`src/rtl/tl_ad_buffer.sv`:
```
// A/D channel decoupling FIFOs for a single-beat TL-UH client edge, with an outstanding-request cap.
// Optional TL_AD_BUF_FLOW_EN: zero-latency flow-through while a FIFO is empty.
module tl_ad_buffer #(
  parameter int unsigned A_DEPTH      = 2,
  parameter int unsigned D_DEPTH      = 2,
  parameter int unsigned MAX_INFLIGHT = 8
) (
  input  logic        clock,
  input  logic        reset,
  input  logic        auto_in_a_valid,
  output logic        auto_in_a_ready,
  input  logic [2:0]  auto_in_a_bits_opcode,
  input  logic [2:0]  auto_in_a_bits_param,
  input  logic [2:0]  auto_in_a_bits_size,
  input  logic [6:0]  auto_in_a_bits_source,
  input  logic [31:0] auto_in_a_bits_address,
  input  logic [7:0]  auto_in_a_bits_mask,
  input  logic [63:0] auto_in_a_bits_data,
  input  logic        auto_in_a_bits_corrupt,
  output logic        auto_out_a_valid,
  input  logic        auto_out_a_ready,
  output logic [2:0]  auto_out_a_bits_opcode,
  output logic [2:0]  auto_out_a_bits_param,
  output logic [2:0]  auto_out_a_bits_size,
  output logic [6:0]  auto_out_a_bits_source,
  output logic [31:0] auto_out_a_bits_address,
  output logic [7:0]  auto_out_a_bits_mask,
  output logic [63:0] auto_out_a_bits_data,
  output logic        auto_out_a_bits_corrupt,
  input  logic        auto_out_d_valid,
  output logic        auto_out_d_ready,
  input  logic [2:0]  auto_out_d_bits_opcode,
  input  logic [1:0]  auto_out_d_bits_param,
  input  logic [2:0]  auto_out_d_bits_size,
  input  logic [6:0]  auto_out_d_bits_source,
  input  logic [2:0]  auto_out_d_bits_sink,
  input  logic        auto_out_d_bits_denied,
  input  logic [63:0] auto_out_d_bits_data,
  input  logic        auto_out_d_bits_corrupt,
  output logic        auto_in_d_valid,
  input  logic        auto_in_d_ready,
  output logic [2:0]  auto_in_d_bits_opcode,
  output logic [1:0]  auto_in_d_bits_param,
  output logic [2:0]  auto_in_d_bits_size,
  output logic [6:0]  auto_in_d_bits_source,
  output logic [2:0]  auto_in_d_bits_sink,
  output logic        auto_in_d_bits_denied,
  output logic [63:0] auto_in_d_bits_data,
  output logic        auto_in_d_bits_corrupt
);

  localparam int unsigned A_W  = 121;
  localparam int unsigned D_W  = 84;
  localparam int unsigned A_PW = (A_DEPTH > 1) ? $clog2(A_DEPTH) : 1;
  localparam int unsigned D_PW = (D_DEPTH > 1) ? $clog2(D_DEPTH) : 1;
  localparam int unsigned A_CW = $clog2(A_DEPTH + 1);
  localparam int unsigned D_CW = $clog2(D_DEPTH + 1);

  localparam logic [A_PW-1:0] A_LAST   = A_PW'(A_DEPTH - 1);
  localparam logic [D_PW-1:0] D_LAST   = D_PW'(D_DEPTH - 1);
  localparam logic [A_CW-1:0] A_FULL   = A_CW'(A_DEPTH);
  localparam logic [D_CW-1:0] D_FULL   = D_CW'(D_DEPTH);
  localparam logic [6:0]      MAX_INFL = 7'(MAX_INFLIGHT);

  logic [A_W-1:0]  a_mem [A_DEPTH];
  logic [A_PW-1:0] a_wptr_q, a_rptr_q;
  logic [A_CW-1:0] a_cnt_q;
  logic [A_W-1:0]  a_in_bits, a_head;
  logic            a_full, a_empty, a_avail, a_bypass;
  logic            a_in_fire, a_out_fire, a_push, a_pop;

  logic [D_W-1:0]  d_mem [D_DEPTH];
  logic [D_PW-1:0] d_wptr_q, d_rptr_q;
  logic [D_CW-1:0] d_cnt_q;
  logic [D_W-1:0]  d_in_bits, d_head;
  logic            d_full, d_empty, d_avail, d_bypass;
  logic            d_in_fire, d_out_fire, d_push, d_pop;

  logic [6:0]      inflight_q;
  logic            inflight_ok;

  assign a_in_bits = {auto_in_a_bits_opcode, auto_in_a_bits_param, auto_in_a_bits_size,
                      auto_in_a_bits_source, auto_in_a_bits_address, auto_in_a_bits_mask,
                      auto_in_a_bits_data, auto_in_a_bits_corrupt};
  assign d_in_bits = {auto_out_d_bits_opcode, auto_out_d_bits_param, auto_out_d_bits_size,
                      auto_out_d_bits_source, auto_out_d_bits_sink, auto_out_d_bits_denied,
                      auto_out_d_bits_data, auto_out_d_bits_corrupt};

  assign a_full  = (a_cnt_q == A_FULL);
  assign a_empty = (a_cnt_q == '0);
  assign d_full  = (d_cnt_q == D_FULL);
  assign d_empty = (d_cnt_q == '0);

  assign auto_in_a_ready  = !a_full;
  assign auto_out_d_ready = !d_full;
  assign inflight_ok      = (inflight_q < MAX_INFL);

`ifdef TL_AD_BUF_FLOW_EN
  // An empty FIFO presents the incoming beat directly; it is stored only if not taken.
  assign a_head   = a_empty ? a_in_bits : a_mem[a_rptr_q];
  assign a_avail  = a_empty ? auto_in_a_valid : 1'b1;
  assign a_bypass = a_empty && a_out_fire;
  assign d_head   = d_empty ? d_in_bits : d_mem[d_rptr_q];
  assign d_avail  = d_empty ? auto_out_d_valid : 1'b1;
  assign d_bypass = d_empty && d_out_fire;
`else
  assign a_head   = a_mem[a_rptr_q];
  assign a_avail  = !a_empty;
  assign a_bypass = 1'b0;
  assign d_head   = d_mem[d_rptr_q];
  assign d_avail  = !d_empty;
  assign d_bypass = 1'b0;
`endif

  assign auto_out_a_valid = a_avail && inflight_ok;
  assign auto_in_d_valid  = d_avail;

  assign a_in_fire  = auto_in_a_valid && auto_in_a_ready;
  assign a_out_fire = auto_out_a_valid && auto_out_a_ready;
  assign d_in_fire  = auto_out_d_valid && auto_out_d_ready;
  assign d_out_fire = auto_in_d_valid && auto_in_d_ready;

  assign a_push = a_in_fire && !a_bypass;
  assign a_pop  = a_out_fire && !a_bypass;
  assign d_push = d_in_fire && !d_bypass;
  assign d_pop  = d_out_fire && !d_bypass;

  assign {auto_out_a_bits_opcode, auto_out_a_bits_param, auto_out_a_bits_size,
          auto_out_a_bits_source, auto_out_a_bits_address, auto_out_a_bits_mask,
          auto_out_a_bits_data, auto_out_a_bits_corrupt} = a_head;
  assign {auto_in_d_bits_opcode, auto_in_d_bits_param, auto_in_d_bits_size,
          auto_in_d_bits_source, auto_in_d_bits_sink, auto_in_d_bits_denied,
          auto_in_d_bits_data, auto_in_d_bits_corrupt} = d_head;

  always_ff @(posedge clock) begin
    if (a_push) a_mem[a_wptr_q] <= a_in_bits;
    if (d_push) d_mem[d_wptr_q] <= d_in_bits;
  end

  always_ff @(posedge clock or negedge reset) begin
    if (!reset) begin
      a_wptr_q <= '0;
      a_rptr_q <= '0;
      a_cnt_q  <= '0;
    end else begin
      if (a_push) a_wptr_q <= (a_wptr_q == A_LAST) ? '0 : a_wptr_q + A_PW'(1);
      if (a_pop)  a_rptr_q <= (a_rptr_q == A_LAST) ? '0 : a_rptr_q + A_PW'(1);
      case ({a_push, a_pop})
        2'b10:   a_cnt_q <= a_cnt_q + A_CW'(1);
        2'b01:   a_cnt_q <= a_cnt_q - A_CW'(1);
        default: a_cnt_q <= a_cnt_q;
      endcase
    end
  end

  always_ff @(posedge clock or negedge reset) begin
    if (!reset) begin
      d_wptr_q <= '0;
      d_rptr_q <= '0;
      d_cnt_q  <= '0;
    end else begin
      if (d_push) d_wptr_q <= (d_wptr_q == D_LAST) ? '0 : d_wptr_q + D_PW'(1);
      if (d_pop)  d_rptr_q <= (d_rptr_q == D_LAST) ? '0 : d_rptr_q + D_PW'(1);
      case ({d_push, d_pop})
        2'b10:   d_cnt_q <= d_cnt_q + D_CW'(1);
        2'b01:   d_cnt_q <= d_cnt_q - D_CW'(1);
        default: d_cnt_q <= d_cnt_q;
      endcase
    end
  end

  // A D beat with nothing outstanding is a protocol error; hold at zero rather than wrap.
  always_ff @(posedge clock or negedge reset) begin
    if (!reset) begin
      inflight_q <= '0;
    end else if (a_out_fire && !d_out_fire) begin
      inflight_q <= inflight_q + 7'd1;
    end else if (!a_out_fire && d_out_fire && (inflight_q != '0)) begin
      inflight_q <= inflight_q - 7'd1;
    end
  end

  a_size_legal: assert property (@(posedge clock) disable iff (!reset)
    auto_in_a_valid |-> (auto_in_a_bits_size <= 3'd3));
  a_valid_held: assert property (@(posedge clock) disable iff (!reset)
    (auto_in_a_valid && !auto_in_a_ready) |=> auto_in_a_valid);
  d_valid_held: assert property (@(posedge clock) disable iff (!reset)
    (auto_out_d_valid && !auto_out_d_ready) |=> auto_out_d_valid);
  d_has_request: assert property (@(posedge clock) disable iff (!reset)
    d_out_fire |-> (inflight_q != '0));

endmodule

```
`config.mk`:
```
export PLATFORM = ihp-sg13g2
export DESIGN_NAME = tl_ad_buffer
export DESIGN_NICKNAME = d
export VERILOG_FILES = /design/src/rtl/tl_ad_buffer.sv
export SDC_FILE = /design/constraint.sdc
export NUM_CORES = 1
export LEC_CHECK = 0
export BUFFER_PORTS_ARGS = -buffer_cell sg13g2_buf_2
export CORE_MARGIN = 20
export CORE_UTILIZATION = 59
export CTS_CLUSTER_SIZE = 4
export DETAILED_ROUTE_END_ITERATION = 7
export PLACE_DENSITY = 0.88
export SYNTH_ARGS = -nofsm -noshare
export SYNTH_HDL_FRONTEND = slang
export SYNTH_SLANG_ARGS = --single-unit
export TNS_END_PERCENT = 30
```
`constraint.sdc`:
```
create_clock -name clock -period 1.71 [get_ports clock]
set_input_delay 0.2565 -clock clock [delete_from_list [all_inputs] [get_ports clock]]
set_output_delay 0.2565 -clock clock [all_outputs]
set_load 0.02 [all_outputs]
```
* Word-level counts from Yosys, hierarchy flattened
Memory sizes are Yosys's and may differ from the RTL's. Index checks and enable logic that the tools add are counted.
Storage, ports and cells: register bits 15, memory bits (writable) 410, input bits 211, output and inout port bits 209, logic and storage cells 58, memories kept 2
Memory list:
- a_mem | depth 2, bits a word 121, read ports 1, clocked after memory_dff 0, wr ports 1, line 65 | logic [A_W-1:0] a_mem [A_DEPTH];
- d_mem | depth 2, bits a word 84, read ports 1, clocked after memory_dff 0, wr ports 1, line 72 | logic [D_W-1:0] d_mem [D_DEPTH];
Cells by class: $add $sub $neg 10, magnitude comparators 1, equality and inequality tests 6, multiplexer cells 12, reduce and logical (&&, ||, !) cells 20
Operators with widths (number):
- $mux 7 | 2
- $eq 2x2->1 const B | 4
- $logic_and 1x1->1 | 8
- $mux 1 | 8
- $pmux 2 s2 | 2
- $add 7x1->7 const B | 1
- $lt 7x4->1 const B | 1
- $reduce_bool 7->1 | 1
- $sub 7x1->7 const B | 1
- $logic_not 1->1 | 6
- $reduce_bool 2->1 | 3
- $add 1x1->1 const B | 4
- $add 2x1->2 const B | 2
- $eq 2x1->1 const B | 2
- $logic_not 2->1 | 2
- $sub 2x1->2 const B | 2

* Logic depth before layout (Yosys ltp)
Gate-level depths: netlist (run 1).
word-level depth 9, depth in mapped cells 7, depth with buffers taken out 4

* Worst setup path before layout (run 1)
OpenSTA, ideal clock, no wires.
path kind flip-flop to flip-flop, from register d_cnt_q[0], to memory d_mem[1][23], library setup time 0.122 ns, data arrival time 0.972 ns, required time 1.588 ns, path slack 0.616 ns, stages on the path, launching flop included 8, path buffers 4, period minus slack after synthesis 1.094 ns, cell sequence dfrbpq_1 buf_16 nand2b_2 nand3_1 buf_2 buf_8 buf_2 mux2_1
Between the ends: longest elaborated chain between the ends 5
RTL lines:
- start, declared | line 74 | logic [D_CW-1:0] d_cnt_q;
- start signal, assigned | line 165 | 2'b10: d_cnt_q <= d_cnt_q + D_CW'(1);
- start signal, assigned | line 166 | 2'b01: d_cnt_q <= d_cnt_q - D_CW'(1);
- start signal, assigned | line 167 | default: d_cnt_q <= d_cnt_q;
- $eq 2x2->1 | line 91 | assign d_full = (d_cnt_q == D_FULL);
- $logic_not 1->1 | line 95 | assign auto_out_d_ready = !d_full;
- named net auto_out_d_ready | line 31 | output logic auto_out_d_ready,
- $logic_and 1x1->1 | line 120 | assign d_in_fire = auto_out_d_valid && auto_out_d_ready;
- $mux 1 | line 137 | if (d_push) d_mem[d_wptr_q] <= d_in_bits;
- $mux 1 (implied by the code) | line 137
- end, declared | line 72
The timed path passes the listed nets, and every way through them passes these cells.

* Worst setup path in the final report (run 1)
from register inflight_q[5], to output auto_out_a_valid
Between the ends: longest elaborated chain between the ends 2
RTL lines:
- start, declared | line 79 | logic [6:0] inflight_q;
- start signal, assigned | line 177 | inflight_q <= inflight_q + 7'd1;
- start signal, assigned | line 179 | inflight_q <= inflight_q - 7'd1;
- $lt 7x4->1 | line 96 | assign inflight_ok = (inflight_q < MAX_INFL);
- $logic_and 1x1->1 | line 115 | assign auto_out_a_valid = a_avail && inflight_ok;
- end, declared | line 20 | output logic auto_out_a_valid,
Every way passes these cells.

==> results of run 1 <==
## path summary, 6_finish.rpt
kind	depth (start not counted)	slack [ps]	to	startpoint
setup / recovery	4	90	auto_out_a_valid	inflight_q[5]
hold reg to reg	1	300	d_wptr_q	d_wptr_q
max in group asynchronous	2	1280	a_rptr_q	reset
min in group asynchronous	1	110	d_wptr_q	reset
setup reg to reg	4	280	d_mem[1][70]	d_cnt_q[0]
hold / removal	2	50	d_mem[0][18]	auto_out_d_bits_data[17]
## cell usage in the layout, fill, tap and decap left out, types with 7 or more instances in the layout
cell / count
dlygate4sd3_1: 87
buf_8: 12
tiehi: 410
buf_2: 449
nand3_1: 8
dfrbpq_1: 423
buf_1: 68
mux2_1: 615
buf_4: 13
buf_16: 128
xnor2_1: 7
## logic make-up after synthesis
group,synth area share
other,0.0002145
AND/OR/NAND/NOR,0.01378
multiplexers,0.3297
buffers and inverters,0.03222
XOR/XNOR,0.003860
AO/OA/AOI/OAI,0.004928
flip-flops,0.6153
## worst register-to-register path, stage by stage (launching register included)
cell	delay, ps
dfrbpq_1	230
nand2b_2	140
nand3_1	390
buf_1	320
mux2_1	230
## power by group through the flow
| stage | Clock, mW | Combinational [mW] | Sequential [mW] |
|---|---|---|---|
| floorplan | 0 | 10.4 | 21.5 |
| global placement | 0 | 14.8 | 22.0 |
| detailed placement | 0 | 15.1 | 22.3 |
| CTS | 14.9 | 15.4 | 22.3 |
| global route | 15.4 | 16.7 | 22.8 |
| finish | 15.0 | 15.9 | 22.5 |
## registers in the layout (all words and copies together) (netlist names)
name and count:
d_rptr_q 1, a_rptr_q 1, inflight_q 7, d_cnt_q 2, d_mem 168, a_mem 242, a_cnt_q 2, a_wptr_q 1
d_wptr_q 1
## per-layer routing
| metal | GRT usage | routed length, um |
|---|---|---|
| Metal3 | 0.1844 | 33510 |
| Metal5 | 0 | 94 |
| Metal2 | 0.3362 | 49080 |
| Metal4 | 0.001875 | 4168 |
## area by class of cell
class | count | area, sq um | share of cell area
sequential | 425 | 20820 | 0.4336
clock inverter | 2 | 12.70 | 0.0002645
inverter | 5 | 27.22 | 0.0005667
tie | 410 | 2976 | 0.06196
timing repair buffer | 628 | 6436 | 0.1340
clock buffer | 129 | 5830 | 0.1214
multi-input combinational | 687 | 11920 | 0.2482
## repair_timing
item	CTS	global route
setup endpoints to repair	27	28
pin swaps	0	1
hold buffers	2	85
resized for setup	3	3
endpoints found under the hold margin	3	141
==> impl_metrics.yaml, run 1 <==
worst_setup_path:
  path_cells: "nor4_2, buf_1, and2_1, buf_2"
  cp-end-kind: "output port"
  critical-path-top-delay-family: "simple AND/OR/NAND/NOR gates"
  crit_path_start_kind: "flip-flop"
  cp_max_fo: 6
  critical_path_buf_inv_count: 2
  crit_arrival_ps: 1370
  path_class: "reg -> out"
  cp_slowest_stage_delay_ps: 290
  worstPathRequired_ps: 1450
  cpMaxStageDelayCell: "nor4_2"
power_and_ir_drop:
  cellPowerDensity_nw_per_um2: 1111
  totalPowerFinal_mw: 53.35
  p_clk_frac: 0.281
  p_sw_frac: 0.2595
  sequentialPowerShare: 0.421
  internal_power_mw: 39.50
  leakagePower_nw: 1055
  peakVddDrop_mv: 10.90
  pwr-share-comb: 0.297
  power.switching_mw: 13.85
sta:
  fanout_violations: 1
  report.final.slew_viol_count: 0
  finalHoldViolations: 0
  slew_headroom: 0.8160
  post-route-period-util: 0.9494
  finalSetupTns_ps: 0
  rsz0062_at_grt: "no"
  fmax_mhz: 616.0
  setup_viol_count_final: 0
  layout_setup_ws_ps: 86.58
  worst_pin_slew_ps: 461.3
  period_minus_slack_ps: 1623
  fin_skew_ps: 24.97
  whs_ps: 48.08
clock_tree:
  cts_tree: "built"
  cts_setup_buffers: 0
  cts_root_buffer: "buf_8"
  htreeDepth: 4
  clkLatencyLatePin_ps: 420
  clock_path_buffers: 3
  path_clk_slew_ps: 20
  cts_buffers: 124
  cts_sinks: 425
logic_synthesis:
  ys_types: 31
  yosys-top-cells-count: "615 x mux2_1, 425 x dfrbpq_1, 40 x buf_2"
  netlist_area_sq_um: 33840
  yosys-top-cells-area: "dfrbpq_1 62%, mux2_1 33%, buf_8 1.5%"
  seq_area_frac_synth: 0.6153
  synth.most_common_cell: "mux2_1"
  ys_warn_count: 1
  synth_ff_type: "dfrbpq_1"
  synth_top_cell_area_share: 0.6153
  ys_ff_latch: 425
  synth_top_area_cell: "dfrbpq_1"
  avgSynthCellArea_sq_um: 28.18
  syn_inst: 1201
grt:
  grt_antenna_before_repair: 0
  grt_pass1_wl_um: 112500
  gr-total-overflow: 0
  grt_pass1_vias: 13900
  grt_max_degree: 17
  grtUsageTotal: 0.1266
die:
  core_area_sq_um: 56020
  start_util: 0.6041
  die-area_sq_um: 78110
  ioPinCount: 420
  die_h_um: 279.5
  taps: 0
  row_count: 62
  die_w_um: 279.5
cells_and_area:
  drive_gt1_frac: 0.2668
  layout.cells.non_filler: 2286
  num_antenna_cells: 0
  area_growth_pct: 41.92
  fin_area_sq_um: 48030
  fillers: 1411
  post-route-util: 0.8573
  final_nets: 2492
drt:
  wl_per_cell_um: 37.99
  routed_via_density: 5.963
  post-route-drc-count: 0
  num_vias: 13630
  ant_nets: 0
  wl_um: 86850
  drt-initial-drc-count: 1042
  drtPass1Iterations: 6
outcome:
  outcome: "complete, but fails checks"
  violations: "fanout limit"
place:
  hpwlAfterDp_um: 55380
  dp.cells: 2068
  port_buffers: 419
  pre_cts_slack_ps: 312.0
  place_congestion: 0.5953
  dpl-instance-area_sq_um: 40750
job:
  maxCapViolCount: 0
worst_hold_path:
  hold_path_class: "in -> reg"
No activity file was read; power rests on OpenSTA's default activity.
==> inputs of run 2 (changes only) <==
==> constraint.sdc (replaced) <==
create_clock -name clock -period 2 [get_ports clock]
set_input_delay 0.3 -clock clock [delete_from_list [all_inputs] [get_ports clock]]
set_output_delay 0.3 -clock clock [all_outputs]
set_load 0.02 [all_outputs]
==> impl_metrics.yaml, run 2 (same netlist as run 1, synthesis figures left out) <==
grt:
  grt_antenna_before_repair: 0
  gr-total-overflow: 0
  grt_pass1_vias: 13480
  grt_max_degree: 17
  grt_pass1_wl_um: 108900
  grtUsageTotal: 0.1221
worst_setup_path:
  path_cells: "buf_1, buf_1, mux2_1, buf_2"
  cpMaxStageDelayCell: "buf_1"
  reg2reg_to: "a_mem[1][99]"
  crit_arrival_ps: 1580
  cp_max_fo: 8
  cp-end-kind: "output port"
  worstPathRequired_ps: 1700
  reg2reg_slack_ps: 490
  reg2regPathDepth: 6
  path_class: "reg -> out"
  cp_common_cell: "buf_1"
  cp_slowest_stage_delay_ps: 300
  crit_path_start_kind: "flip-flop"
  r2r-start: "a_cnt_q[0]"
cells_and_area:
  largestRegisters: "a_mem x242, d_mem x168, inflight_q x7"
  regMostFlops: "a_mem"
  post-route-util: 0.8281
  mostFrequentLayoutCells: "615 x mux2_1, 436 x buf_2, 425 x dfrbpq_1, 410 x tiehi, 128 x buf_16"
  final_nets: 2401
  fillers: 1680
  drive_gt1_frac: 0.2638
  num_antenna_cells: 0
  final_common_cell: "mux2_1"
  area_growth_pct: 37.08
  fin_area_sq_um: 46390
  largest_reg_flops: 242
drt:
  routed_via_density: 5.626
  num_vias: 12350
  drt-initial-drc-count: 482
  wl_um: 74710
  ant_nets: 0
  drtPass1Iterations: 5
  post-route-drc-count: 0
  wl_per_cell_um: 34.04
sta:
  fin_skew_ps: 9.802
  fanout_violations: 1
  finalSetupTns_ps: 0
  finalHoldViolations: 0
  worst_pin_slew_ps: 336.7
  fmax_mhz: 530.7
  setup_viol_count_final: 0
  slew_headroom: 0.8657
  post-route-period-util: 0.9421
  rsz0062_at_grt: "no"
  whs_ps: 91.41
  period_minus_slack_ps: 1884
  report.final.slew_viol_count: 0
die:
  start_util: 0.6041
  core_area_sq_um: 56020
  die_w_um: 279.5
  die-area_sq_um: 78110
  die_h_um: 279.5
  ioPinCount: 420
  taps: 0
  row_count: 62
worst_hold_path:
  whs_path_depth: 2
  min_to: "a_mem[0][28]"
  hold_path_class: "in -> reg"
  min-delay-start: "auto_in_a_bits_data[27]"
place:
  place_congestion: 0.5902
  port_buffers: 419
  dpl-instance-area_sq_um: 40550
  hpwlAfterDp_um: 54210
power_and_ir_drop:
  peakVddDrop_mv: 11.14
  cellPowerDensity_nw_per_um2: 962.5
  leakagePower_nw: 1091
  totalPowerFinal_mw: 44.65
outcome:
  violations: "fanout limit"
  outcome: "complete, but fails checks"
clock_tree:
  clkLatencyLatePin_ps: 410
  cts_root_buffer: "buf_8"
  clock_path_buffers: 3
  cts_buffers: 124
  cts_sinks: 425
  htreeDepth: 4
  cts_hold_buf: 0
  cts_tree: "built"
  cts_resized: 0
  cts_setup_buffers: 0
  path_clk_slew_ps: 20
job:
  maxCapViolCount: 0
run 2: critical path, delay by kind of cell, from the launching register on:
kind | cells | cell delay (ps)
buf+inv | 3 | 680
flops | 1 | 270
mux | 1 | 240
run 2: worst max path at each step:
stage | startpoint | end | slack (ps) | cells after the start
after floorplan | d_rptr_q | auto_in_d_bits_data[23] | 870 | 4
after global placement | auto_in_a_valid | a_mem[1][88] | 480 | 6
after detailed placement | auto_in_a_valid | a_mem[1][99] | 450 | 6
after CTS | d_rptr_q | auto_in_d_bits_data[55] | 90 | 4
after global routing | d_rptr_q | auto_in_d_bits_data[55] | 20 | 4
final | d_rptr_q | auto_in_d_bits_data[55] | 120 | 4
run 2: cell type report:
type	instances	area, sq um	share of cell area
Tie cell	410	2976	0.06415
Inverter	5	27.22	0.0005867
Multi-Input combinational cell	687	11920	0.2570
Clock buffer	129	5830	0.1257
Sequential cell	425	20820	0.4488
Timing Repair Buffer	537	4801	0.1035
Clock inverter	2	12.70	0.0002738
run 2: per-layer routing:
| metal | wire length, um | global-route usage | part of all wire | up-vias |
|---|---|---|---|---|
| Metal5 | 0 | 0 | 0 | - |
| Metal4 | 783 | 0.0004963 | 0.010 | 0 |
| Metal3 | 31410 | 0.1849 | 0.42 | 157 |
| Metal2 | 42520 | 0.3164 | 0.57 | 5940 |
| Metal1 | - | - | - | 6251 |
run 2: stage by stage:
step | cells | worst slack, ps
2_1_floorplan | 1610 | 868.2
3_3_place_gp | 2064 | 475.2
3_5_place_dp | 2064 | 451.3
4_1_cts | 2195 | 86.47
5_1_grt | 2195 | 16.89
6_report | 2195 | 115.8
run 2: report_power, final:
part / internal (mW) / total, mW / switching, mW
sequential: 17.4 / 19.0 / 1.64
clock: 9.27 / 12.7 / 3.41
combinational: 6.85 / 12.9 / 6.08
total: 33.5 / 44.6 / 11.1
==> inputs of run 3 (changes only) <==
--- a/config.mk
+++ b/config.mk
@@ -10,7 +10,7 @@
 export CORE_UTILIZATION = 59
 export CTS_CLUSTER_SIZE = 4
 export DETAILED_ROUTE_END_ITERATION = 7
-export PLACE_DENSITY = 0.88
+export PLACE_DENSITY = 0.92
 export SYNTH_ARGS = -nofsm -noshare
 export SYNTH_HDL_FRONTEND = slang
 export SYNTH_SLANG_ARGS = --single-unit
==> impl_metrics.yaml, run 3 (same netlist as run 1, synthesis figures left out) <==
sta:
  fin_skew_ps: 13.32
  report.final.slew_viol_count: 0
  rsz0062_at_grt: "no"
  fmax_mhz: 540.4
  layout_setup_ws_ps: 149.7
  fanout_violations: 1
  slew_headroom: 0.8848
  period_minus_slack_ps: 1850
  finalSetupTns_ps: 0
  worst_pin_slew_ps: 288.8
  post-route-period-util: 0.9252
  finalHoldViolations: 0
  setup_viol_count_final: 0
cells_and_area:
  largest_reg_flops: 242
  num_antenna_cells: 0
  fillers: 1567
  regMostFlops: "a_mem"
  final_nets: 2407
  layout.cells.non_filler: 2201
  final_common_cell: "mux2_1"
  area_growth_pct: 37.06
  mostFrequentLayoutCells: "615 x mux2_1, 435 x buf_2, 425 x dfrbpq_1, 410 x tiehi, 128 x buf_16"
  drive_gt1_frac: 0.2612
  post-route-util: 0.8279
  largestRegisters: "a_mem x242, d_mem x168, inflight_q x7"
clock_tree:
  path_clk_slew_ps: 20
  clock_path_buffers: 3
  cts_buffers: 124
  clkLatencyLatePin_ps: 410
  cts_root_buffer: "buf_8"
  cts_resized: 0
  cts_sinks: 425
  cts_tree: "built"
  cts_hold_buf: 0
  cts_setup_buffers: 0
  htreeDepth: 4
die:
  row_count: 62
  ioPinCount: 420
  die_w_um: 279.5
  taps: 0
  start_util: 0.6041
  core_area_sq_um: 56020
  die_h_um: 279.5
  die-area_sq_um: 78110
drt:
  wl_per_cell_um: 34.54
  ant_nets: 0
  wl_um: 76030
  routed_via_density: 5.671
  post-route-drc-count: 0
  wl_metal2_um: 42300
  wl_metal3_um: 31130
  num_vias: 12480
  drt-initial-drc-count: 721
  drtPass1Iterations: 4
  wl_metal4_um: 2598
worst_setup_path:
  reg2reg_to: "d_mem[0][55]"
  reg2reg_slack_ps: 490
  crit_path_start_kind: "flip-flop"
  reg2regPathDepth: 6
  cp-endpoint: "auto_out_a_bits_param[1]"
  cp-end-kind: "output port"
  r2r-start: "d_cnt_q[0]"
  crit_start: "a_rptr_q"
  path_class: "reg -> out"
  cp_max_fo: 8
  worstPathRequired_ps: 1700
  crit_arrival_ps: 1550
power_and_ir_drop:
  p_clk_frac: 0.284
  pwr-share-comb: 0.289
  internal_power_mw: 33.47
  peakVddDrop_mv: 30.27
  sequentialPowerShare: 0.427
  leakagePower_nw: 1113
  cellPowerDensity_nw_per_um2: 962.4
  p_sw_frac: 0.2500
  power.switching_mw: 11.16
  totalPowerFinal_mw: 44.64
grt:
  grtUsageTotal: 0.1241
  grt_pass1_vias: 13620
  gr-total-overflow: 0
  grt_max_degree: 17
  grt_pass1_wl_um: 110200
  grt_antenna_before_repair: 0
worst_hold_path:
  whs_path_depth: 2
  hold_path_class: "in -> reg"
job:
  maxCapViolCount: 0
place:
  hpwlAfterDp_um: 54630
  place_congestion: 0.5950
  dp.cells: 2070
  port_buffers: 419
  pre_cts_slack_ps: 493.8
outcome:
  violations: "fanout limit"
  outcome: "complete, but fails checks"
## run 3: changes by cell type in the layout (fill, tap and decap cells not counted), sizes merged
cell / change
buf: +6
## run 3: final cells by class
class                   count  area, sq um  share of cell area
flip-flops and latches    425        20820              0.4489
multi-input cells         687        11920              0.2571
clock buffers             129         5830              0.1257
repair buffers            543         4794              0.1034
tie cells                 410         2976             0.06416
inverters                   5        27.22           0.0005868
clock inverters             2        12.70           0.0002738
## run 3: worst min path at each step
stage                     to                 startpoint  slack (ps)
2_1_floorplan       a_wptr_q                   a_wptr_q         270
3_3_place_gp   inflight_q[5]              inflight_q[5]         290
3_5_place_dp   inflight_q[6]              inflight_q[6]         300
4_1_cts         d_mem[0][74]  auto_out_d_bits_source[5]          20
5_1_grt         d_mem[0][74]  auto_out_d_bits_source[5]          20
6_report        a_mem[0][48]    auto_in_a_bits_data[47]          90
## run 3: metrics by stage
stage / hold slack [ps] / area [sq um]
after floorplan: 271.4 / 36810
after global placement: 291.1 / 40540
after detailed placement: 303.4 / 40540
after CTS: 22.19 / 46380
after global routing: 23.41 / 46380
final: 90.71 / 46380
## run 3: metal layers
metal | GRT usage | vias to the layer above | part of all wire
Metal1 | - | 6268 | -
Metal2 | 0.3218 | 5956 | 0.56
Metal3 | 0.1810 | 258 | 0.41
Metal4 | 0.009375 | 0 | 0.034
Metal5 | 0 | - | 0
## run 3: power groups by stage
stage	logic, mW	clock network, mW	registers (mW)
2_1_floorplan	8.91	0	18.4
3_3_place_gp	12.4	0	18.8
3_5_place_dp	12.6	0	19.0
4_1_cts	12.9	12.7	19.1
5_1_grt	13.6	13.0	19.4
6_report	12.9	12.7	19.1
## run 3: critical path, cell delays in order, from the launching register on
cell	delay, ps
dfrbpq_1	310
buf_1	270
buf_1	240
mux2_1	220
buf_2	110
